The PDK used here is ASAP7 with modified .lib files: the timing, capacitance and power values were changed, while the .lef, .gds and wire RC files are unchanged. All results below are for the modified .lib, and differ from what the original PDK gives.

## src/rtl/midi_rx_mmio.sv

```systemverilog
// MIDI serial receiver with a byte FIFO and a two-register MMIO read port.
// Optional macro MIDI_REALTIME_FILTER_EN drops timing-clock (F8) and active-sensing (FE) bytes.
module midi_rx_mmio #(
  parameter int unsigned CLKS_PER_BIT = 1600,
  parameter int unsigned FIFO_LOG2    = 4,
  parameter logic [31:0] DATA_ADDR    = 32'h2002,
  parameter logic [31:0] STAT_ADDR    = 32'h2003
) (
  input  logic        clock,
  input  logic        reset,
  input  logic        midi_rx,
  input  logic        mem_ren,
  input  logic [31:0] address_dmem,
  output logic        mmio_hit,
  output logic [31:0] mmio_result
);

  localparam int unsigned DEPTH = 2 ** FIFO_LOG2;
  localparam int unsigned CW    = $clog2(CLKS_PER_BIT);
  localparam int unsigned PW    = FIFO_LOG2;
  localparam int unsigned CNTW  = FIFO_LOG2 + 1;
  localparam int unsigned HALF  = CLKS_PER_BIT / 2;

  typedef enum logic [1:0] {IDLE, START, DATA, STOP} state_t;

  state_t          state, state_next;
  logic            rx_meta, rx_sync, rx_prev;
  logic [CW-1:0]   baud_cnt, baud_next;
  logic [2:0]      bit_cnt, bit_next;
  logic [7:0]      shreg, shreg_next;
  logic            push_req, push_next;
  logic            ferr_evt_c, keep_c;
  logic            ferr, ovf;
  logic [7:0]      mem [DEPTH];
  logic [PW-1:0]   wr_ptr, rd_ptr;
  logic [CNTW-1:0] count;
  logic            data_sel_c, stat_sel_c, pop_c, full_c, do_push_c, ovf_set_c;

  // Synchronizer plus one extra stage for falling-edge detection.
  always_ff @(posedge clock or posedge reset) begin
    if (reset) begin
      rx_meta <= 1'b1;
      rx_sync <= 1'b1;
      rx_prev <= 1'b1;
    end else begin
      rx_meta <= midi_rx;
      rx_sync <= rx_meta;
      rx_prev <= rx_sync;
    end
  end

`ifdef MIDI_REALTIME_FILTER_EN
  assign keep_c = (shreg != 8'hF8) && (shreg != 8'hFE);
`else
  assign keep_c = 1'b1;
`endif

  always_ff @(posedge clock or posedge reset) begin
    if (reset) begin
      state    <= IDLE;
      baud_cnt <= '0;
      bit_cnt  <= '0;
      shreg    <= '0;
      push_req <= 1'b0;
    end else begin
      state    <= state_next;
      baud_cnt <= baud_next;
      bit_cnt  <= bit_next;
      shreg    <= shreg_next;
      push_req <= push_next;
    end
  end

  // Edge detect on the synchronized line means a low line after a framing error
  // must go high again before a new start bit is recognised.
  always_comb begin
    state_next = state;
    baud_next  = baud_cnt;
    bit_next   = bit_cnt;
    shreg_next = shreg;
    push_next  = 1'b0;
    ferr_evt_c = 1'b0;
    case (state)
      IDLE: begin
        baud_next = '0;
        bit_next  = '0;
        if (rx_prev && !rx_sync) state_next = START;
      end
      START: begin
        if (baud_cnt == CW'(HALF - 1)) begin
          baud_next  = '0;
          state_next = rx_sync ? IDLE : DATA;
        end else begin
          baud_next = baud_cnt + CW'(1);
        end
      end
      DATA: begin
        if (baud_cnt == CW'(CLKS_PER_BIT - 1)) begin
          baud_next  = '0;
          shreg_next = {rx_sync, shreg[7:1]};
          bit_next   = bit_cnt + 3'd1;
          if (bit_cnt == 3'd7) state_next = STOP;
        end else begin
          baud_next = baud_cnt + CW'(1);
        end
      end
      STOP: begin
        if (baud_cnt == CW'(CLKS_PER_BIT - 1)) begin
          baud_next  = '0;
          state_next = IDLE;
          if (rx_sync) push_next  = keep_c;
          else         ferr_evt_c = 1'b1;
        end else begin
          baud_next = baud_cnt + CW'(1);
        end
      end
      default: state_next = IDLE;
    endcase
  end

  assign data_sel_c = mem_ren && (address_dmem == DATA_ADDR);
  assign stat_sel_c = mem_ren && (address_dmem == STAT_ADDR);
  assign mmio_hit   = data_sel_c || stat_sel_c;
  assign pop_c      = data_sel_c && (count != '0);
  assign full_c     = (count == CNTW'(DEPTH));
  assign do_push_c  = push_req && (!full_c || pop_c);
  assign ovf_set_c  = push_req && full_c && !pop_c;

  always_comb begin
    mmio_result = '0;
    if (pop_c) begin
      mmio_result = {23'b0, 1'b1, mem[rd_ptr]};
    end else if (stat_sel_c) begin
      mmio_result[9]   = ferr;
      mmio_result[8]   = ovf;
      mmio_result[7:0] = 8'(count);
    end
  end

  always_ff @(posedge clock) begin
    if (do_push_c) mem[wr_ptr] <= shreg;
  end

  // Pointers wrap naturally at the power-of-two depth; set events beat a status-read clear.
  always_ff @(posedge clock or posedge reset) begin
    if (reset) begin
      wr_ptr <= '0;
      rd_ptr <= '0;
      count  <= '0;
      ovf    <= 1'b0;
      ferr   <= 1'b0;
    end else begin
      if (do_push_c) wr_ptr <= wr_ptr + PW'(1);
      if (pop_c)     rd_ptr <= rd_ptr + PW'(1);
      if (do_push_c && !pop_c)      count <= count + CNTW'(1);
      else if (!do_push_c && pop_c) count <= count - CNTW'(1);
      if (ovf_set_c)       ovf <= 1'b1;
      else if (stat_sel_c) ovf <= 1'b0;
      if (ferr_evt_c)      ferr <= 1'b1;
      else if (stat_sel_c) ferr <= 1'b0;
    end
  end

endmodule

```

## config.mk

```make
export PLATFORM = asap7
export DESIGN_NAME = midi_rx_mmio
export DESIGN_NICKNAME = d
export VERILOG_FILES = /design/src/rtl/midi_rx_mmio.sv
export SDC_FILE = /design/constraint.sdc
export NUM_CORES = 1
export LEC_CHECK = 0
export BC_NLDM_LIB_FILES = /design/modified/asap7sc7p5t_AO_RVT_FF_nldm_211120.lib /design/modified/asap7sc7p5t_INVBUF_RVT_FF_nldm_220122.lib /design/modified/asap7sc7p5t_OA_RVT_FF_nldm_211120.lib /design/modified/asap7sc7p5t_SIMPLE_RVT_FF_nldm_211120.lib /design/modified/asap7sc7p5t_SEQ_RVT_FF_nldm_220123.lib
export BUFFER_PORTS_ARGS = -buffer_cell BUFx2_ASAP7_75t_R
export CORE_MARGIN = 1
export CORE_UTILIZATION = 56
export CORNER = BC
export DETAILED_ROUTE_END_ITERATION = 8
export MAX_ROUTING_LAYER = M5
export PLACE_DENSITY = 0.84
export SLEW_MARGIN = 0
export SYNTH_ARGS = -nofsm -noshare
export SYNTH_HDL_FRONTEND = slang
export SYNTH_SLANG_ARGS = --single-unit
```

## constraint.sdc

```tcl
# times in ps, capacitances in fF
create_clock -name clock -period 975 [get_ports clock]
set_clock_uncertainty 10 [all_clocks]
set_input_delay 292.5 -clock clock [delete_from_list [all_inputs] [get_ports clock]]
set_output_delay 292.5 -clock clock [all_outputs]
set_load 2 [all_outputs]
```

## asap7_excerpts/config.mk

```make
# Some lines of asap7/config.mk
# The design's config.mk overrides what is set with ?=.
export DONT_USE_CELLS          = *x1p*_ASAP7* *xp*_ASAP7*
export DONT_USE_CELLS          += SDF* ICG*
export PLACE_DENSITY ?= 0.60
export MIN_ROUTING_LAYER       ?= M2
export MIN_CLK_ROUTING_LAYER   ?= M4
export MAX_ROUTING_LAYER       ?= M7
```

## asap7_excerpts/tech.lef

```lef
# Some lines of asap7/lef/asap7_tech_1x_201209.lef
LAYER M1
  TYPE ROUTING ;
  DIRECTION VERTICAL ;
  PITCH 0.036 ;
  WIDTH 0.018 ;
END M1
LAYER M2
  TYPE ROUTING ;
  DIRECTION HORIZONTAL ;
  WIDTH 0.018 ;
  PITCH 0.045 0.036 ;
END M2
LAYER M3
  TYPE ROUTING ;
  DIRECTION VERTICAL ;
  PITCH 0.036 ;
  WIDTH 0.018 ;
END M3
LAYER M4
  TYPE ROUTING ;
  DIRECTION HORIZONTAL ;
  PITCH 0.048 ;
  WIDTH 0.024 ;
END M4
LAYER M5
  TYPE ROUTING ;
  DIRECTION VERTICAL ;
  PITCH 0.048 ;
  WIDTH 0.024 ;
END M5
LAYER M6
  TYPE ROUTING ;
  DIRECTION HORIZONTAL ;
  PITCH 0.064 ;
  WIDTH 0.032 ;
END M6
LAYER M7
  TYPE ROUTING ;
  DIRECTION VERTICAL ;
  PITCH 0.064 ;
  WIDTH 0.032 ;
  TYPE ROUTING ;
  DIRECTION VERTICAL ;
END M7
# Some lines of asap7/lef/asap7sc7p5t_28_R_1x_220121a.lef
SITE asap7sc7p5t
  CLASS CORE ;
  SIZE 0.054 BY 0.270 ;
END asap7sc7p5t
```

## asap7_excerpts/setRC.tcl

```tcl
# Some lines of asap7/setRC.tcl
# kohm/um and fF/um, for estimates until the routed wires are extracted.
set_layer_rc -layer M2 -resistance 4.62311E-02 -capacitance 1.84542E-01
set_layer_rc -layer M3 -resistance 3.63251E-02 -capacitance 1.53955E-01
set_layer_rc -layer M4 -resistance 2.03083E-02 -capacitance 1.89434E-01
set_layer_rc -layer M5 -resistance 1.93005E-02 -capacitance 1.71593E-01
set_layer_rc -layer M6 -resistance 1.18619E-02 -capacitance 1.76146E-01
set_layer_rc -layer M7 -resistance 1.25311E-02 -capacitance 1.47030E-01
set_wire_rc -signal -resistance 3.23151E-02 -capacitance 1.73323E-01
set_wire_rc -clock -resistance 5.13971E-02 -capacitance 1.44549E-01
```

## asap7_excerpts/modified/cells.lib

```liberty
/* Modified .lib (not the original ASAP7 values) */
/* An excerpt, not the whole library; the values are the modified ones that the flow read. It holds,
   for a selection of cell families, the type with the most instances after synthesis of run 1. Some
   cells of the worst setup path after synthesis of run 1 are included. Delay tables are given for
   some arcs of that path, cut to the rows and columns near its slews and loads. Of an arc's
   conditions, only those that set its delay on the path are kept. The other tables are samples, cut
   to their first index points. All files have the units and conditions of the first. Other cells,
   attributes and tables are omitted. */
/* /design/modified/asap7sc7p5t_AO_RVT_FF_nldm_211120.lib (modified) */
library (asap7sc7p5t_AO_RVT_FF_nldm_211120) {
  delay_model : table_lookup;
  capacitive_load_unit (1,ff);
  leakage_power_unit : "1pW";
  time_unit : "1ps";
  voltage_unit : "1V";
  nom_voltage : 0.77;
  lu_table_template (delay_template_7x7_x1) {
    variable_1 : input_net_transition;
    variable_2 : total_output_net_capacitance;
  }
  power_lut_template (power_template_7x7_x1) {
    variable_1 : input_transition_time;
    variable_2 : total_output_net_capacitance;
  }
  cell (AO32x1_ASAP7_75t_R) {
    area : 0.11664;
    pin (Y) {
      direction : output;
      function : "(A1 * A2 * A3) + (B1 * B2)";
      max_capacitance : 46.08;
      timing () {
        related_pin : "B1";
        timing_sense : positive_unate;
        timing_type : combinational;
        when : "(A1 * A2 * !A3 * B2)";
        cell_rise (delay_template_7x7_x1) {
          index_1 ("10, 20, 40, 80");
          index_2 ("0.72, 1.44, 2.88");
          values ( \
            "24.7363, 28.4816, 34.7533", \
            "28.3387, 32.0772, 38.3441", \
            "33.8681, 37.695, 44.1281", \
            "41.2333, 45.2058, 51.7323" \
          );
        }
      }
    }
    pin (A1) {
      direction : input;
      capacitance : 0.539255;
      rise_capacitance : 0.534502;
      fall_capacitance : 0.539255;
    }
    pin (A2) {
      direction : input;
      capacitance : 0.455645;
      rise_capacitance : 0.455645;
      fall_capacitance : 0.452396;
    }
    pin (A3) {
      direction : input;
      capacitance : 0.501925;
      rise_capacitance : 0.501925;
      fall_capacitance : 0.498417;
    }
    pin (B1) {
      direction : input;
      capacitance : 0.471332;
      rise_capacitance : 0.470604;
      fall_capacitance : 0.471332;
    }
    pin (B2) {
      direction : input;
      capacitance : 0.429796;
      rise_capacitance : 0.429796;
      fall_capacitance : 0.424816;
    }
  }
  cell (AOI21x1_ASAP7_75t_R) {
    area : 0.11664;
    leakage_power () {
      value : 75.945;
    }
    pin (Y) {
      direction : output;
      function : "(!A1 * !B) + (!A2 * !B)";
      max_capacitance : 23.04;
      internal_power () {
        related_pin : "B";
        when : "(!A1 * !A2)";
        rise_power (power_template_7x7_x1) {
          index_1 ("5, 10");
          index_2 ("0.36, 0.72");
          values ( \
            "0.22736, 0.230707", \
            "0.223534, 0.225391" \
          );
        }
      }
    }
    pin (A1) {
      direction : input;
      capacitance : 1.2026;
      rise_capacitance : 1.18658;
      fall_capacitance : 1.2026;
    }
    pin (A2) {
      direction : input;
      capacitance : 1.05708;
      rise_capacitance : 1.05617;
      fall_capacitance : 1.05708;
    }
    pin (B) {
      direction : input;
      capacitance : 1.20437;
      rise_capacitance : 1.20437;
      fall_capacitance : 1.20196;
    }
  }
}
/* /design/modified/asap7sc7p5t_INVBUF_RVT_FF_nldm_220122.lib (modified) */
library (asap7sc7p5t_INVBUF_RVT_FF_nldm_211120) {
  lu_table_template (delay_template_7x7_x1) {
    variable_1 : input_net_transition;
    variable_2 : total_output_net_capacitance;
  }
  cell (BUFx2_ASAP7_75t_R) {
    area : 0.0729;
    leakage_power () {
      value : 110.463;
    }
    pin (Y) {
      direction : output;
      function : "A";
      max_capacitance : 92.16;
      timing () {
        related_pin : "A";
        timing_sense : positive_unate;
        timing_type : combinational;
        cell_rise (delay_template_7x7_x1) {
          index_1 ("5, 10");
          index_2 ("1.44, 2.88");
          values ( \
            "16.0413, 18.9322", \
            "17.9688, 20.8524" \
          );
        }
      }
    }
    pin (A) {
      direction : input;
      capacitance : 0.507797;
      rise_capacitance : 0.507797;
      fall_capacitance : 0.507501;
    }
  }
  cell (INVx1_ASAP7_75t_R) {
    area : 0.04374;
    leakage_power () {
      value : 22.8313;
    }
    pin (Y) {
      direction : output;
      function : "!A";
      max_capacitance : 46.08;
      timing () {
        related_pin : "A";
        timing_sense : negative_unate;
        timing_type : combinational;
        cell_rise (delay_template_7x7_x1) {
          index_1 ("5, 10, 20");
          index_2 ("0.72, 1.44, 2.88");
          values ( \
            "6.22915, 8.5977, 13.2357", \
            "8.00181, 10.6146, 15.2317", \
            "10.5105, 13.9811, 19.4499" \
          );
        }
      }
    }
    pin (A) {
      direction : input;
      capacitance : 0.772599;
      rise_capacitance : 0.772556;
      fall_capacitance : 0.772599;
    }
  }
}
/* /design/modified/asap7sc7p5t_OA_RVT_FF_nldm_211120.lib (modified) */
library (asap7sc7p5t_OA_RVT_FF_nldm_211120) {
  lu_table_template (delay_template_7x7_x1) {
    variable_1 : input_net_transition;
    variable_2 : total_output_net_capacitance;
  }
  cell (OA211x2_ASAP7_75t_R) {
    area : 0.11664;
    leakage_power () {
      value : 78.0077;
    }
    pin (Y) {
      direction : output;
      function : "(A1 * B * C) + (A2 * B * C)";
      max_capacitance : 92.16;
      timing () {
        related_pin : "A1";
        timing_sense : positive_unate;
        timing_type : combinational;
        cell_rise (delay_template_7x7_x1) {
          index_1 ("5, 10, 20");
          index_2 ("1.44, 2.88, 5.76");
          values ( \
            "36.2013, 41.5953, 50.5042", \
            "38.8562, 44.0712, 53.0229", \
            "43.9676, 49.3093, 58.2273" \
          );
        }
      }
    }
    pin (A1) {
      direction : input;
      capacitance : 0.514108;
      rise_capacitance : 0.509807;
      fall_capacitance : 0.514108;
    }
    pin (A2) {
      direction : input;
      capacitance : 0.541898;
      rise_capacitance : 0.541564;
      fall_capacitance : 0.541898;
    }
    pin (B) {
      direction : input;
      capacitance : 0.415166;
      rise_capacitance : 0.415166;
      fall_capacitance : 0.408776;
    }
    pin (C) {
      direction : input;
      capacitance : 0.424898;
      rise_capacitance : 0.424898;
      fall_capacitance : 0.417185;
    }
  }
}
/* /design/modified/asap7sc7p5t_SIMPLE_RVT_FF_nldm_211120.lib (modified) */
library (asap7sc7p5t_SIMPLE_RVT_FF_nldm_250407) {
  lu_table_template (delay_template_7x7) {
    variable_1 : input_net_transition;
    variable_2 : total_output_net_capacitance;
  }
  power_lut_template (power_template_7x7) {
    variable_1 : input_transition_time;
    variable_2 : total_output_net_capacitance;
  }
  cell (AND2x2_ASAP7_75t_R) {
    area : 0.08748;
    cell_leakage_power : 71.2838;
    leakage_power () {
      value : 71.2838;
    }
    pin (Y) {
      direction : output;
      function : "(A * B)";
      max_capacitance : 92.16;
      timing () {
        related_pin : "B";
        timing_sense : positive_unate;
        timing_type : combinational;
        cell_rise (delay_template_7x7) {
          index_1 ("20, 40, 80");
          index_2 ("2.88, 5.76");
          values ( \
            "41.2877, 49.7741", \
            "48.2619, 56.847", \
            "57.2976, 65.9472" \
          );
        }
      }
      internal_power () {
        related_pin : "B";
        rise_power (power_template_7x7) {
          index_1 ("5, 10");
          index_2 ("1.44, 2.88, 5.76");
          values ( \
            "0.635221, 0.656434, 0.676851", \
            "0.625616, 0.644158, 0.666641" \
          );
        }
      }
    }
    pin (A) {
      direction : input;
      capacitance : 0.599459;
      rise_capacitance : 0.599459;
      fall_capacitance : 0.58749;
    }
    pin (B) {
      direction : input;
      capacitance : 0.611632;
      rise_capacitance : 0.610707;
      fall_capacitance : 0.611632;
    }
  }
  cell (FAx1_ASAP7_75t_R) {
    area : 0.20412;
    cell_leakage_power : 173.062;
    leakage_power () {
      value : 173.062;
    }
    pin (CON) {
      direction : output;
      function : "(!A * !B) + (!A * !CI) + (!B * !CI)";
      max_capacitance : 46.08;
      timing () {
        related_pin : "A";
        timing_sense : negative_unate;
        timing_type : combinational;
        cell_rise (delay_template_7x7) {
          index_1 ("5, 10");
          index_2 ("0.72, 1.44, 2.88");
          values ( \
            "20.9287, 26.5607, 37.701", \
            "22.9466, 28.5976, 39.7709" \
          );
        }
      }
    }
    pin (SN) {
      direction : output;
      function : "(A * B * !CI) + (A * !B * CI) + (!A * B * CI) + (!A * !B * !CI)";
      max_capacitance : 46.08;
    }
    pin (A) {
      direction : input;
      capacitance : 2.10458;
      rise_capacitance : 2.10458;
      fall_capacitance : 2.10264;
    }
    pin (B) {
      direction : input;
      capacitance : 2.30924;
      rise_capacitance : 2.30587;
      fall_capacitance : 2.30924;
    }
    pin (CI) {
      direction : input;
      capacitance : 1.70083;
      rise_capacitance : 1.69851;
      fall_capacitance : 1.70083;
    }
  }
  cell (NAND2x1_ASAP7_75t_R) {
    area : 0.08748;
    cell_leakage_power : 46.0044;
    leakage_power () {
      value : 46.0044;
    }
    pin (Y) {
      direction : output;
      function : "(!A) + (!B)";
      max_capacitance : 46.08;
      timing () {
        related_pin : "A";
        timing_sense : negative_unate;
        timing_type : combinational;
        cell_rise (delay_template_7x7) {
          index_1 ("5, 10");
          index_2 ("0.72, 1.44, 2.88");
          values ( \
            "15.1997, 19.1241, 26.7526", \
            "18.4122, 22.3601, 30.0405" \
          );
        }
      }
    }
    pin (A) {
      direction : input;
      capacitance : 1.08977;
      rise_capacitance : 1.08977;
      fall_capacitance : 1.05576;
    }
    pin (B) {
      direction : input;
      capacitance : 1.09136;
      rise_capacitance : 1.08973;
      fall_capacitance : 1.09136;
    }
  }
  cell (NOR2x1_ASAP7_75t_R) {
    area : 0.08748;
    cell_leakage_power : 34.4047;
    leakage_power () {
      value : 34.4047;
    }
    pin (Y) {
      direction : output;
      function : "(!A * !B)";
      max_capacitance : 46.08;
      timing () {
        related_pin : "A";
        timing_sense : negative_unate;
        timing_type : combinational;
        cell_rise (delay_template_7x7) {
          index_1 ("20, 40");
          index_2 ("1.44, 2.88, 5.76");
          values ( \
            "12.7595, 17.1843, 25.1156", \
            "15.5967, 20.8905, 29.9206" \
          );
        }
      }
    }
    pin (A) {
      direction : input;
      capacitance : 1.08944;
      rise_capacitance : 1.05275;
      fall_capacitance : 1.08944;
    }
    pin (B) {
      direction : input;
      capacitance : 1.10419;
      rise_capacitance : 1.10419;
      fall_capacitance : 1.10223;
    }
  }
  cell (OR2x2_ASAP7_75t_R) {
    area : 0.08748;
    cell_leakage_power : 111.071;
    leakage_power () {
      value : 111.071;
    }
    pin (Y) {
      direction : output;
      function : "(A) + (B)";
      max_capacitance : 92.16;
    }
    pin (A) {
      direction : input;
      capacitance : 0.780802;
      rise_capacitance : 0.763655;
      fall_capacitance : 0.780802;
    }
    pin (B) {
      direction : input;
      capacitance : 0.777977;
      rise_capacitance : 0.777977;
      fall_capacitance : 0.777201;
    }
  }
  cell (OR4x1_ASAP7_75t_R) {
    area : 0.10206;
    pin (Y) {
      direction : output;
      function : "(A) + (B) + (C) + (D)";
      max_capacitance : 46.08;
      timing () {
        related_pin : "D";
        timing_sense : positive_unate;
        timing_type : combinational;
        cell_fall (delay_template_7x7) {
          index_1 ("5, 10");
          index_2 ("0.72, 1.44");
          values ( \
            "32.6111, 36.2945", \
            "33.6287, 37.3094" \
          );
        }
      }
    }
    pin (A) {
      direction : input;
      capacitance : 0.893425;
      rise_capacitance : 0.893425;
      fall_capacitance : 0.891317;
    }
    pin (B) {
      direction : input;
      capacitance : 0.834557;
      rise_capacitance : 0.818916;
      fall_capacitance : 0.834557;
    }
    pin (C) {
      direction : input;
      capacitance : 0.832774;
      rise_capacitance : 0.815546;
      fall_capacitance : 0.832774;
    }
    pin (D) {
      direction : input;
      capacitance : 0.857402;
      rise_capacitance : 0.838671;
      fall_capacitance : 0.857402;
    }
  }
  cell (TIEHIx1_ASAP7_75t_R) {
    area : 0.04374;
    cell_leakage_power : 1.08106;
    leakage_power () {
      value : 1.08106;
    }
    pin (H) {
      direction : output;
      function : "1";
    }
  }
  cell (XNOR2x2_ASAP7_75t_R) {
    area : 0.16038;
    cell_leakage_power : 145.103;
    leakage_power () {
      value : 145.103;
    }
    pin (Y) {
      direction : output;
      function : "(A * B) + (!A * !B)";
      max_capacitance : 92.16;
      timing () {
        related_pin : "A";
        timing_sense : non_unate;
        timing_type : combinational;
        cell_rise (delay_template_7x7) {
          index_1 ("5, 10, 20");
          index_2 ("1.44, 2.88");
          values ( \
            "22.1868, 24.6129", \
            "23.423, 25.8549", \
            "25.5868, 28.0156" \
          );
        }
      }
    }
    pin (A) {
      direction : input;
      capacitance : 1.12553;
      rise_capacitance : 1.11886;
      fall_capacitance : 1.12553;
    }
    pin (B) {
      direction : input;
      capacitance : 1.05491;
      rise_capacitance : 1.05491;
      fall_capacitance : 0.954946;
    }
  }
}
/* /design/modified/asap7sc7p5t_SEQ_RVT_FF_nldm_220123.lib (modified) */
library (asap7sc7p5t_SEQ_RVT_FF_nldm_220123) {
  lu_table_template (delay_template_7x7) {
    variable_1 : input_net_transition;
    variable_2 : total_output_net_capacitance;
  }
  power_lut_template (passive_power_template_7x1) {
    variable_1 : input_transition_time;
  }
  cell (DFFHQNx1_ASAP7_75t_R) {
    area : 0.2916;
    leakage_power () {
      value : 116.037;
    }
    pin (QN) {
      direction : output;
      function : "IQN";
      max_capacitance : 46.08;
      timing () {
        related_pin : "CLK";
        timing_sense : non_unate;
        timing_type : rising_edge;
        cell_rise (delay_template_7x7) {
          index_1 ("5, 10, 20");
          index_2 ("0.72, 1.44");
          values ( \
            "36.7928, 40.424", \
            "38.5073, 42.095", \
            "41.302, 44.9353" \
          );
        }
      }
    }
    pin (CLK) {
      direction : input;
      capacitance : 0.495909;
      rise_capacitance : 0.491577;
      fall_capacitance : 0.495909;
      internal_power () {
        when : "(!D * !QN)";
        fall_power (passive_power_template_7x1) {
          index_1 ("5, 10, 20");
          values ( \
            "0.956219, 0.9485, 0.941631" \
          );
        }
      }
    }
    pin (D) {
      direction : input;
      capacitance : 0.590282;
      rise_capacitance : 0.590282;
      fall_capacitance : 0.588293;
    }
    ff (IQN,IQNN) {
      clocked_on : "CLK";
      next_state : "!D";
    }
  }
}
```

# results with the modified .lib
# --- Yosys cells after proc, flatten, opt, wreduce, memory -nomap -nowiden ---
# Memory sizes are Yosys's and may differ from the RTL's.
# Cells that the tools add are included.
# Widths: inputs -> output; s select.
word_totals:
  input_bits: 36
  output_inout_bits: 33
  n_memories: 1
  regBits: 43
  elab_cells: 86
  mem_bits_rw: 128
mem_list:
  columns: ["name", "depth", "width", "read_ports", "rd_ports_with_merged_regs", "wr", "line", "source"]
  rows:
  - ["mem", 16, 8, 1, 0, 1, "34", "logic [7:0] mem [DEPTH];"]
classes:
  n_addsub: 6
  muxes: 27
  n_eq_ne: 14
  reduce_logical: 25
ops:
  columns: ["op", "n"]
  rows:
  - ["$eq 32x14->1 const B", 2]
  - ["$pmux 11 s3", 1]
  - ["$mux 11", 2]
  - ["$mux 10", 2]
  - ["$mux 2", 6]
  - ["$add 11x1->11 const B", 1]
  - ["$eq 11x10->1 const B", 1]
  - ["$eq 11x11->1 const B", 1]
  - ["$mux 1", 11]
  - ["$mux 5", 2]
  - ["$ne 2x2->1 const B", 5]
  - ["$logic_and 1x1->1", 9]
  - ["$add 4x1->4 const B", 2]
  - ["$pmux 2 s4", 1]
  - ["$reduce_bool 2->1", 4]
  - ["$pmux 3 s2", 1]
  - ["$add 5x1->5 const B", 1]
  - ["$eq 5x5->1 const B", 1]
  - ["$reduce_and 5->1", 1]
  - ["$reduce_bool 5->1", 1]
  - ["$sub 5x1->5 const B", 1]
  - ["$eq 2x2->1 const B", 2]
  - ["$logic_not 1->1", 4]
  - ["$reduce_and 2->1", 2]
  - ["7 further kinds", 8]

# --- Logic depth before layout (Yosys ltp) ---
# Gate-level depths: netlist of run 1.
logic_depth:
  depth_word: 9
  depth_mapped: 11
  mapped_depth_nobuf: 10

# --- Worst setup path after synthesis of run 1 ---
# No wires, ideal clock.
synth_path:
  kind: "input port to output port"
  startpoint: "input port address_dmem[28]"
  endpoint: "output port mmio_result[0]"
  t_arrival_ps: 517.0
  n_path_buf: 0
  setup_slack_ps: 155.5
  path_stages: 6
  t_required_ps: 672.5
  cell_sequence: "OR4x1 OR5x1 OR3x1 NOR2x1 AND2x2 AO32x1"
synth_between:
  elab_chain_len: 4
  word_cells_on_any_way: 7
  cone_classes: "2 x eq/ne; 2 x mux; 3 x reduce/logical"
synth_rtl:
  columns: ["item", "line", "source"]
  rows:
  - ["start, declared", "13", "input logic [31:0] address_dmem,"]
  - ["$eq 32x14->1, on equally long branches", "122, 121", null]
  - ["$logic_and 1x1->1, on equally long branches", "122, 121", null]
  - ["$mux 10 / $logic_and 1x1->1 (equally long branches)", "133, 124", null]
  - ["$mux 10 (*)", "131", "if (pop_c) begin"]
  - ["end, declared", "15", "output logic [31:0] mmio_result"]
# Mark *: on every way between the ends. The rest lies on a longest branch, timed or not.

# --- Worst setup path in the final report of run 1 ---
layout_path:
  startpoint: "input port address_dmem[10]"
  endpoint: "output port mmio_result[1]"
# Same word-level chain as after synthesis.

# --- The excerpt's cells in the synthesized netlist of run 1 ---
synth_cell_usage:
  columns: ["lib_cell", "n", "total_area_um2"]
  rows:
  - ["AND2x2", 190, 16.621]
  - ["AOI21x1", 149, 17.379]
  - ["DFFHQNx1", 128, 37.325]
  - ["BUFx2", 70, 5.103]
  - ["NAND2x1", 42, 3.674]
  - ["INVx1", 37, 1.618]
  - ["NOR2x1", 27, 2.362]
  - ["OA211x2", 26, 3.033]
  - ["OR2x2", 19, 1.662]
  - ["XNOR2x2", 10, 1.604]
  - ["OR4x1", 9, 0.919]
  - ["AO32x1", 4, 0.467]
  - ["FAx1", 2, 0.408]
  - ["TIEHIx1", 1, 0.044]
  - ["types not in the excerpt (21)", 218, 36.348]
  - ["all cells", 932, 128.566]

# --- Worst setup path after synthesis of run 1, arc by arc ---
# No wires, ideal clock.
synth_launch:
  kind: "input port to output port"
  input_arrival_ps: 292.5
synth_path_arcs:
  columns: ["lib_cell", "arc", "edge_in_out", "input_slew_ps", "load_cap_fF", "cell_delay_ps", "t_out_ps"]
  rows:
  - ["OR4x1", "D to Y", "fall to fall", 0.0, 0.76, 31.8, 324.3]
  - ["OR5x1", "E to Y", "fall to fall", 13.0, 1.59, 46.7, 371.0]
  - ["OR3x1", "C to Y", "fall to fall", 20.6, 2.18, 34.8, 405.8]
  - ["NOR2x1", "A to Y", "fall to rise", 20.1, 4.38, 21.4, 427.1]
  - ["AND2x2", "B to Y", "rise to rise", 34.1, 4.53, 51.1, 478.2]
  - ["AO32x1", "B1 to Y", "rise to rise", 34.9, 2.00, 38.8, 517.0]
synth_capture:
  t_arrival_ps: 517.0
  t_required_ps: 672.5
  setup_slack_ps: 155.5

# results with the modified .lib
==> qor.yml, run 1 <==
status:
  status: "completed"
drt:
  wl_per_cell_um: 2.24
  drt_first_iter_violations: 183
  drt-vias-per-instance: 7.45
  final_wirelength_mm: 2.49
  count_of_nets_left_with_antenna_violations_after_detail_routing: 0
  drcViolationCount: 0
  drt_pass1_iterations: 5
  vias: 8275
global_route:
  grt_pass1_wl_mm: 3.96
  first_global_vias: 7735
  total_global_routing_overflow: 0
  grt_util_all_layers: 0.136
  largest_net_degree_at_the_start_of_global_routing: 76
power:
  cell_internal_pwr_w: 0.000450
  p_leak_nw: 81.2
  share_comb_of_total_power: 0.056
  pwr-share-clk: 0.382
  net-switching-power_w: 0.000135
  power_density_nw_per_um2: 4230
  p_seq_frac: 0.562
  sw_frac_of_total: 0.231
  peakVddDrop_mv: 2.12
cts:
  number_of_buffers_added_by_the_clock_tree_synthesis_step: 17
  clk_latency_ps: 79
  clkTransAtPathRegs_ps: 17
  postCtsSetupRepairBufs: 0
  hold_buffers: 0
  cts_sinks: 171
  tritoncts: "done"
  htreeDepth: 4
  cts_resized: 0
  root_cell_of_the_clock_tree: "BUFx4"
  clock_tree.buffer_depth: 2
synthesis:
  warning_count_from_the_yosys_run: 1
  synth_area_um2: 129
  most_used_flip_flop_cell_after_synthesis: "DFFHQNx1"
  main_combinational_cell_family_by_area_after_synthesis: "compound AO/OA/AOI/OAI gates"
  post_synth_and_or_nand_nor_area_fraction: 0.226
  async_set_or_reset_flop_fraction_in_the_synthesized_netlist: 0.251
  synth-xor-area-share: 0.0137
  post-synth-top-area-fraction: 0.290
  synth-compound-area-share: 0.280
  part_of_the_yosys_area_used_for_sequential_elements: 0.417
  yosys_register_bits: 171
  syn_avg_cell_area_um2: 0.138
  instance_count_of_the_mapped_netlist: 932
  synthAdderAreaFrac: 0.00318
  yosys.area.top_type: "DFFHQNx1"
  synth_cell_type_count: 35
  synth.area.top_cells: "DFFHQNx1 (29%), AOI21x1 (14%), AND2x2 (13%)"
place:
  io_buffer_count: 46
  gp_congestion: 0.616
  detailedPlace.worstSlack_ps: 110
  detailed_place_hpwl_mm: 1.62
setup_path:
  critical_path.slowest_cell: "AND3x1"
  timing.setup.critical_path_class: "input port to primary output"
  critical_path.endpoint_type: "primary output"
  worstPathArrival_ps: 565
  reg2reg_from: "count[2]"
  r2r_slack_ps: 405
  timing.critical_path.slowest_cell_delay_ps: 56
  critPathMostFrequentCell: "BUFx2"
  crit_buf_inv: 2
  cp_top_family: "simple AND/OR/NAND/NOR gates"
  timing.critical_path.fanout_max: 15
  rr_endpoint: "count[3]"
  reg2reg_depth: 10
  cp-start-kind: "input port"
  cp.required_ps: 673
  worstPathCellList: "BUFx2 -> OR4x1 -> OR5x1 -> OR3x1 -> NOR2x1 -> AND3x1 -> AO21x1 -> BUFx2"
hold_path:
  hold_class: "flip-flop to flip-flop"
  hold_path_end: "rx_sync"
  whs_path_depth: 1
  hold_path.startpoint: "rx_meta"
finish:
  area_delta_synth_final_pct: 7.66
  antenna_cells_inserted: 0
  postLayoutCoreUtil: 0.616
  design.final.nets: 1026
  layout-drive-gt1-share: 0.358
die:
  initial_core_util: 0.573
  design.die.area_um2: 294
  placement_rows: 55
  core_region_area_um2: 225
  die_y_um: 17.2
  die_w_um: 17.2
  design.portCount: 69
sta:
  hold_viol_final: 0
  worst_slew_margin_rel: 0.282
  layout_setup_ws_ps: 108
  layout_worst_path_cycle_share: 0.890
  worst_pin_slew_ps: 230
  min_period_ps: 867
  timing.final.max_slew_violations: 0
  final_setup_viols: 0
  rsz0062_at_grt: "false"
  maxClockFrequency_mhz: 1150
  setup_tns_ps: 0
run:
  drv.max_cap_violation_count: 0
==> layout by cell type, fill, tap and decap left out, drive strengths merged, types with 2 or more instances in the layout <==
| cell | synthesis | layout |
|---|---|---|
| AND2 | 190 | 190 |
| AOI21 | 149 | 149 |
| DFFHQN | 128 | 128 |
| BUF | 80 | 75 |
| AO21 | 67 | 67 |
| INV | 37 | 48 |
| DFFASRHQN | 43 | 43 |
| TIEHI | 1 | 43 |
| NAND2 | 42 | 42 |
| NOR2 | 27 | 27 |
| OA211 | 26 | 26 |
| TIELO | 1 | 22 |
| OR2 | 19 | 19 |
| OR3 | 16 | 16 |
| AO211 | 16 | 16 |
| OAI21 | 14 | 14 |
| XNOR2 | 10 | 10 |
| AND3 | 10 | 10 |
| OR4 | 9 | 9 |
| AOI211 | 9 | 9 |
| OA21 | 8 | 8 |
| OR5 | 7 | 7 |
| OAI22 | 5 | 5 |
| AO221 | 5 | 5 |
| AO32 | 4 | 4 |
| AND4 | 3 | 3 |
| FA | 2 | 2 |
==> power groups by stage <==
stage	clock network [W]	registers, W	logic [W]
finish	0.000224	0.000329	0.0000326
global route	0.000232	0.000329	0.0000344
CTS	0.000224	0.000329	0.0000326
detailed placement	0	0.000341	0.0000323
global placement	0	0.000341	0.0000320
floorplan	0	0.000338	0.0000315
==> kinds of logic (layout without fill, tap and decap cells) <==
logic type                 Yosys count  in the layout
adders and majority gates            2              2
AOI/OAI and AO/OA                  303            303
xor gates and xnor gates            11             11
and+or+nand+nor                    326            326
DFF                                171            171
buffers and inverters              117            123
other                                2             65
==> how the worst max path moves through the flow <==
stage                                 from              to  slack, ps  depth (start not counted)
after global placement    address_dmem[28]  mmio_result[0]        112                          8
after floorplan           address_dmem[28]  mmio_result[0]        156                          6
after global routing      address_dmem[10]  mmio_result[1]        100                          8
final                     address_dmem[10]  mmio_result[1]        108                          8
after CTS                 address_dmem[10]  mmio_result[1]        109                          8
after detailed placement  address_dmem[10]  mmio_result[1]        110                          8
==> Yosys cell counts (all sizes together) (10+ instances only) <==
| cell | instances |
|---|---|
| AND2 | 190 |
| AND3 | 10 |
| AO21 | 67 |
| AO211 | 16 |
| AOI21 | 149 |
| BUF | 80 |
| DFFASRHQN | 43 |
| DFFHQN | 128 |
| INV | 37 |
| NAND2 | 42 |
| NOR2 | 27 |
| OA211 | 26 |
| OAI21 | 14 |
| OR2 | 19 |
| OR3 | 16 |
| XNOR2 | 10 |
==> sequential cells by signal, summed over array words and instances (netlist names), 2 cells and up <==
register	count
rd_ptr	4
mem	128
bit_cnt	3
baud_cnt	11
wr_ptr	4
state	2
shreg	8
count	5
==> per-layer routing <==
layer	GRT usage	routed length, µm	share of wire	vias to the layer above
M1	-	-	-	3184
M2	0.255	972	0.39	4550
M3	0.203	1200	0.48	489
M4	0.0334	284	0.11	52
M5	0.0208	35	0.014	0
M6	-	0	0	0
M7	-	0	0	-
==> cell type report <==
cell class | instances | area [µm²]
Clock buffer | 21 | 4.77
Clock inverter | 11 | 1.01
Fill cell | 1086 | 86.1
Inverter | 37 | 1.63
Multi-Input combinational cell | 642 | 67.2
Sequential cell | 171 | 53.6
Tap cell | 110 | 3.21
Tie cell | 65 | 2.84
Timing Repair Buffer | 54 | 4.11
==> through the flow <==
| step | cell area [µm²] | power (W) | hold slack [ps] | instances |
|---|---|---|---|---|
| floorplan | 131 | 0.000370 | 25.0 | 995 |
| global placement | 133 | 0.000373 | 25.8 | 1079 |
| detailed placement | 133 | 0.000373 | 25.8 | 1079 |
| CTS | 138 | 0.000585 | 27.4 | 1111 |
| global route | 138 | 0.000595 | 29.8 | 1111 |
| finish | 138 | 0.000585 | 26.9 | 1111 |
Power figures use the tool's default switching activity.
==> run 2, diff against run 1 <==
--- a/config.mk
+++ b/config.mk
@@ -10,9 +10,11 @@
 export CORE_MARGIN = 1
 export CORE_UTILIZATION = 56
 export CORNER = BC
+export CTS_CLUSTER_DIAMETER = 40
 export DETAILED_ROUTE_END_ITERATION = 8
 export MAX_ROUTING_LAYER = M5
-export PLACE_DENSITY = 0.84
+export PLACE_DENSITY = 0.81
+export SKIP_CTS_REPAIR_TIMING = 1
 export SLEW_MARGIN = 0
 export SYNTH_ARGS = -nofsm -noshare
 export SYNTH_HDL_FRONTEND = slang
# results with the modified .lib
==> run 2 against run 1 <==
  * Final area down 0.46%
  * Worst hold slack worse by 0.75 ps
  * Via count up 1.3%
  * Non-clock buffer count unchanged
  * Die area unchanged
  * Final cell count unchanged
  * Maximum frequency down 0.14%
  * Sequential cell count unchanged
  * Largest power group unchanged
  * Highest routed layer unchanged
==> qor.yml, run 2 (same netlist as run 1, synthesis figures left out) <==
status:
  status: "completed"
global_route:
  first_global_vias: 7631  # -1.3%
  grt_pass1_wl_mm: 3.91  # -1.3%
  grt_util_all_layers: 0.134  # -0.00163
  largest_net_degree_at_the_start_of_global_routing: 76  # unchanged
  total_global_routing_overflow: 0  # unchanged
die:
  initial_core_util: 0.573  # unchanged
  die_y_um: 17.2  # unchanged
  core_region_area_um2: 225  # unchanged
  design.portCount: 69  # unchanged
  design.die.area_um2: 294  # unchanged
  die_w_um: 17.2  # unchanged
  placement_rows: 55  # unchanged
power:
  fin_total_pwr_w: 0.000564  # -3.6%
  p_leak_nw: 80.3  # -1.1%
  power_density_nw_per_um2: 4090  # -3.2%
  peakVddDrop_mv: 1.85  # -13%
sta:
  hold_viol_final: 0  # unchanged
  rsz0062_at_grt: "false"
  worst_pin_slew_ps: 229  # -0.842 ps
  worst_slew_margin_rel: 0.285  # +0.00263
  timing.final.max_slew_violations: 0  # unchanged
  maxClockFrequency_mhz: 1150  # -0.14%
  min_period_ps: 869  # +1.24 ps
  setup_tns_ps: 0  # unchanged
  layout_worst_path_cycle_share: 0.891  # +0.00127
  final_setup_viols: 0  # unchanged
cts:
  htreeDepth: 4  # unchanged
  clock_tree.buffer_depth: 2  # unchanged
  clk_latency_ps: 79  # about the same
  clkTransAtPathRegs_ps: 18  # about the same
  tritoncts: "done"
  number_of_buffers_added_by_the_clock_tree_synthesis_step: 17  # unchanged
  cts_sinks: 171  # unchanged
  root_cell_of_the_clock_tree: "BUFx4"
drt:
  routedLengthm2_mm: 1.02  # +4.4%
  route.m4.wl_um: 219  # -23%
  drt-vias-per-instance: 7.55  # +1.3%
  final_wirelength_mm: 2.50  # +0.24%
  wl_per_cell_um: 2.25  # +0.24%
  drt_pass1_iterations: 4  # -1
  count_of_nets_left_with_antenna_violations_after_detail_routing: 0  # unchanged
  drcViolationCount: 0  # unchanged
  m3WireLength_mm: 1.23  # +2.5%
  vias: 8385  # +1.3%
  drt_first_iter_violations: 190  # +3.8%
setup_path:
  timing.critical_path.slowest_cell_delay_ps: 57  # about the same
  worstPathArrival_ps: 566  # about the same
  worstSetupStartpoint: "address_dmem[10]"
  critPathMostFrequentCell: "BUFx2"
  reg2reg_from: "count[2]"
  critical_path.endpoint_type: "primary output"
  timing.setup.critical_path_class: "input port to primary output"
  worstPathCellList: "BUFx2 -> OR4x1 -> OR5x1 -> OR3x1 -> NOR2x1 -> AND3x1 -> AO21x1 -> BUFx2"
  cp.required_ps: 673  # about the same
  critical_path.slowest_cell: "AND3x1"
  cp-start-kind: "input port"
  timing.critical_path.fanout_max: 15  # unchanged
run:
  drv.max_cap_violation_count: 0  # unchanged
finish:
  area_delta_synth_final_pct: 7.16
  reg_top3: "mem x128, baud_cnt x11, shreg x8"
  stdcell_count: 1111  # unchanged
  seqCellArea_um2: 53.6  # unchanged
  largest_reg_flops: 128  # unchanged
  design.final.nets: 1026  # unchanged
  top_register: "mem"
  mostFrequentLayoutCells: "AND2x2 (190), AOI21x1 (149), DFFHQNx1 (128)"
  antenna_cells_inserted: 0  # unchanged
  layout_commonest_cell: "AND2x2"
  layout-drive-gt1-share: 0.356  # -0.00200
  final.fill_count: 1117  # +2.9%
  multi_input_comb_area_um2: 67.2  # unchanged
hold_path:
  hold_class: "flip-flop to flip-flop"
  hold_path.startpoint: "rx_meta"
place:
  detailed_place_hpwl_mm: 1.68  # +3.5%
  gp_congestion: 0.615  # about the same
  io_buffer_count: 46  # unchanged
  numPlacedInstances: 1079  # unchanged
-- run 2: critical path: cells and delay by family --
family / cells / cell delay, ps
AOI/OAI and AO/OA: 1 / 19
buffers and inverters: 2 / 33
and+or+nand+nor: 5 / 220
-- run 2: worst paths after layout --
check,end,slack (ps),cells after the start
setup / recovery,mmio_result[1],106,8
hold / removal,rx_sync,26,1
setup reg to reg,count[3],406,10
hold reg to reg,rx_sync,26,1
max in group asynchronous,rx_prev,653,3
min in group asynchronous,baud_cnt[6],241,3
-- run 2: layout make-up --
cell class	count	share of cell area
well taps	110	0.0233
flip-flops and latches	171	0.389
inverters	37	0.0119
clock buffers	21	0.0312
multi-input cells	642	0.488
repair buffers	54	0.0298
clock inverters	11	0.00603
tie cells	65	0.0206
-- run 2: per-stage QoR --
step | setup WS, ps | instance area, µm² | hold slack, ps | util
floorplan | 156 | 131 | 25.0 | -
global placement | 111 | 133 | 25.9 | 0.591
detailed placement | 109 | 133 | 26.0 | 0.591
CTS | 107 | 138 | 24.0 | 0.614
global route | 96.7 | 138 | 24.8 | 0.614
finish | 106 | 138 | 26.2 | 0.614
-- run 2: power by group --
part / switching (W) / leakage [nW] / internal (W)
combinational: 0.0000189 / 58.9 / 0.0000135
sequential: 0.00000674 / 15.8 / 0.000322
clock: 0.000102 / 5.63 / 0.000100
-- run 2: metal layers --
layer  up-vias  share of wire  track usage
M7           -              0            -
M5           0          0.012       0.0159
M1        3184              -            -
M2        4706           0.41        0.254
M3         452           0.49        0.207
M6           0              0            -
M4          43          0.088       0.0266
==> run 3, diff against run 2 <==
--- a/config.mk
+++ b/config.mk
@@ -7,6 +7,7 @@
 export LEC_CHECK = 0
 export BC_NLDM_LIB_FILES = /design/modified/asap7sc7p5t_AO_RVT_FF_nldm_211120.lib /design/modified/asap7sc7p5t_INVBUF_RVT_FF_nldm_220122.lib /design/modified/asap7sc7p5t_OA_RVT_FF_nldm_211120.lib /design/modified/asap7sc7p5t_SIMPLE_RVT_FF_nldm_211120.lib /design/modified/asap7sc7p5t_SEQ_RVT_FF_nldm_220123.lib
 export BUFFER_PORTS_ARGS = -buffer_cell BUFx2_ASAP7_75t_R
+export CORE_ASPECT_RATIO = 0.75
 export CORE_MARGIN = 1
 export CORE_UTILIZATION = 56
 export CORNER = BC
# results with the modified .lib
==> run 3 against run 2 <==
  * Critical path depth stayed put
  * Register-to-register slack worse by 14 ps
  * Worst setup slack improved by 2.0 ps
  * Worst hold slack got worse by 0.42 ps
  * Sequential share of layout area fell by 0.25 points
  * Clock-buffer cell count grew 6
  * Largest cell class unchanged
==> qor.yml, run 3 (same netlist as run 1, synthesis figures left out) <==
sta:
  worst_slew_margin_rel: 0.285  # about the same
  layout_worst_path_cycle_share: 0.889  # -0.00209
  hold_viol_final: 0  # unchanged
  final_setup_viols: 0  # unchanged
  setup_tns_ps: 0  # unchanged
  timing.final.max_slew_violations: 0  # unchanged
  min_period_ps: 867  # -2.04 ps
  whs_ps: 25.8  # -0.415 ps
  maxClockFrequency_mhz: 1150  # +0.24%
  rsz0062_at_grt: "false"
  worst_pin_slew_ps: 229  # -0.0756 ps
cts:
  clock_tree.buffer_depth: 2  # unchanged
  number_of_buffers_added_by_the_clock_tree_synthesis_step: 17  # unchanged
  cts_sinks: 171  # unchanged
  clkTransAtPathRegs_ps: 17  # about the same
  root_cell_of_the_clock_tree: "BUFx4"
  clk_latency_ps: 78  # about the same
  tritoncts: "done"
  htreeDepth: 4  # unchanged
drt:
  wl_per_cell_um: 2.33  # +3.9%
  vias: 8469  # +1.0%
  drt_pass1_iterations: 4  # unchanged
  drt-vias-per-instance: 7.73  # +2.4%
  final_wirelength_mm: 2.56  # +2.5%
  count_of_nets_left_with_antenna_violations_after_detail_routing: 0  # unchanged
  drt_first_iter_violations: 245  # +29%
  drcViolationCount: 0  # unchanged
finish:
  seqCellArea_um2: 53.6  # unchanged
  layout-drive-gt1-share: 0.357  # +0.00136
  reg_top3: "mem x128, baud_cnt x11, shreg x8"
  design.final.nets: 1025  # -0.097%
  layout_commonest_cell: "AND2x2"
  mostFrequentLayoutCells: "AND2x2 (190), AOI21x1 (149), DFFHQNx1 (128)"
  postLayoutCoreUtil: 0.613  # about the same
  largest_reg_flops: 128  # unchanged
  area_delta_synth_final_pct: 7.86
  fin_area_um2: 139  # +0.66%
  multi_input_comb_area_um2: 67.2  # unchanged
  final.fill_count: 1128  # +0.98%
  antenna_cells_inserted: 0  # unchanged
  top_register: "mem"
setup_path:
  cp-start-kind: "input port"
  cp_top_family: "simple AND/OR/NAND/NOR gates"
  timing.critical_path.slowest_cell_delay_ps: 56  # about the same
  reg2reg_from: "count[2]"
  critical_path.endpoint_type: "primary output"
  critPathMostFrequentCell: "BUFx2"
  crit_buf_inv: 2  # unchanged
  worstPathCellList: "BUFx2 -> OR4x1 -> OR5x1 -> OR3x1 -> NOR2x1 -> AND3x1 -> AO21x1 -> BUFx2"
  timing.setup.critical_path_class: "input port to primary output"
  critical_path.slowest_cell: "AND3x1"
  cp.required_ps: 673  # about the same
  worstSetupStartpoint: "address_dmem[10]"
  worstPathArrival_ps: 564  # -2 ps
  timing.critical_path.fanout_max: 15  # unchanged
power:
  fin_total_pwr_w: 0.000601  # +6.6%
  p_leak_nw: 82.3  # +2.4%
  power_density_nw_per_um2: 4330  # +5.9%
  peakVddDrop_mv: 1.62  # -13%
place:
  detailed_place_hpwl_mm: 1.72  # +2.2%
  gp_congestion: 0.675  # +9.6%
  placement.cell_area_um2: 132  # -0.37%
  io_buffer_count: 46  # unchanged
die:
  initial_core_util: 0.569  # -0.00384
  die_y_um: 15.1  # -12%
  design.die.area_um2: 295  # +0.23%
  die_w_um: 19.5  # +14%
  design.portCount: 69  # unchanged
  placement_rows: 48  # -13%
  core_region_area_um2: 226  # +0.68%
global_route:
  grt_pass1_wl_mm: 4.02  # +2.9%
  first_global_vias: 7638  # +0.092%
  largest_net_degree_at_the_start_of_global_routing: 76  # unchanged
  grt_util_all_layers: 0.140  # +0.00560
  total_global_routing_overflow: 0  # unchanged
run:
  drv.max_cap_violation_count: 0  # unchanged
hold_path:
  hold_class: "flip-flop to flip-flop"
  hold_path.startpoint: "rx_meta"
status:
  status: "completed"
-- run 3: cell types whose count changed in the layout (fill, tap and decap cells not counted) --
cell,before,now
BUFx24,0,5
BUFx12,4,1
BUFx2,46,49
INVx4,5,2
INVx1,38,36
BUFx3,7,6
BUFx6f,1,2
INVx5,1,0
-- run 3: worst reg2reg max path: stages (launching register included) --
cell and delay [ps]:
DFFASRHQNx1 70, AND4x1 68, AND2x2 98, INVx1 14, OA211x2 75, INVx1 22, FAx1 45, FAx1 64
OAI21x1 30, OA21x2 46, XNOR2x2 25
-- run 3: power by group --
group	internal, W	switching (W)
Sequential	0.000322	0.00000680
Clock	0.000138	0.000101
Combinational	0.0000136	0.0000193
-- run 3: worst paths after layout --
path | depth (start not counted) | slack (ps) | to
max in group asynchronous | 3 | 641 | rx_prev
hold / removal | 1 | 26 | rx_sync
setup reg to reg | 10 | 392 | count[3]
min in group asynchronous | 3 | 234 | count[1]
hold reg to reg | 1 | 26 | rx_sync
setup / recovery | 8 | 108 | mmio_result[1]
-- run 3: layer usage --
layer	wire, µm	part of all wire	up-vias	track usage
M3	1140	0.44	571	0.190
M6	0	0	0	-
M2	1070	0.42	4631	0.280
M7	0	0	-	-
M5	84	0.033	0	0.0311
M4	263	0.10	85	0.0266
M1	-	-	3182	-
-- run 3: final cells by class --
type                            count  area share
Clock inverter                      5     0.00273
Clock buffer                       27      0.0444
Timing Repair Buffer               53      0.0290
Inverter                           37      0.0118
Tap cell                           96      0.0202
Tie cell                           65      0.0205
Sequential cell                   171       0.387
Multi-Input combinational cell    642       0.485
-- run 3: metrics by stage --
stage	std cells	worst slack [ps]
2_1_floorplan	995	156
3_3_place_gp	1064	113
3_5_place_dp	1064	111
4_1_cts	1096	110
5_1_grt	1096	102
6_report	1096	108
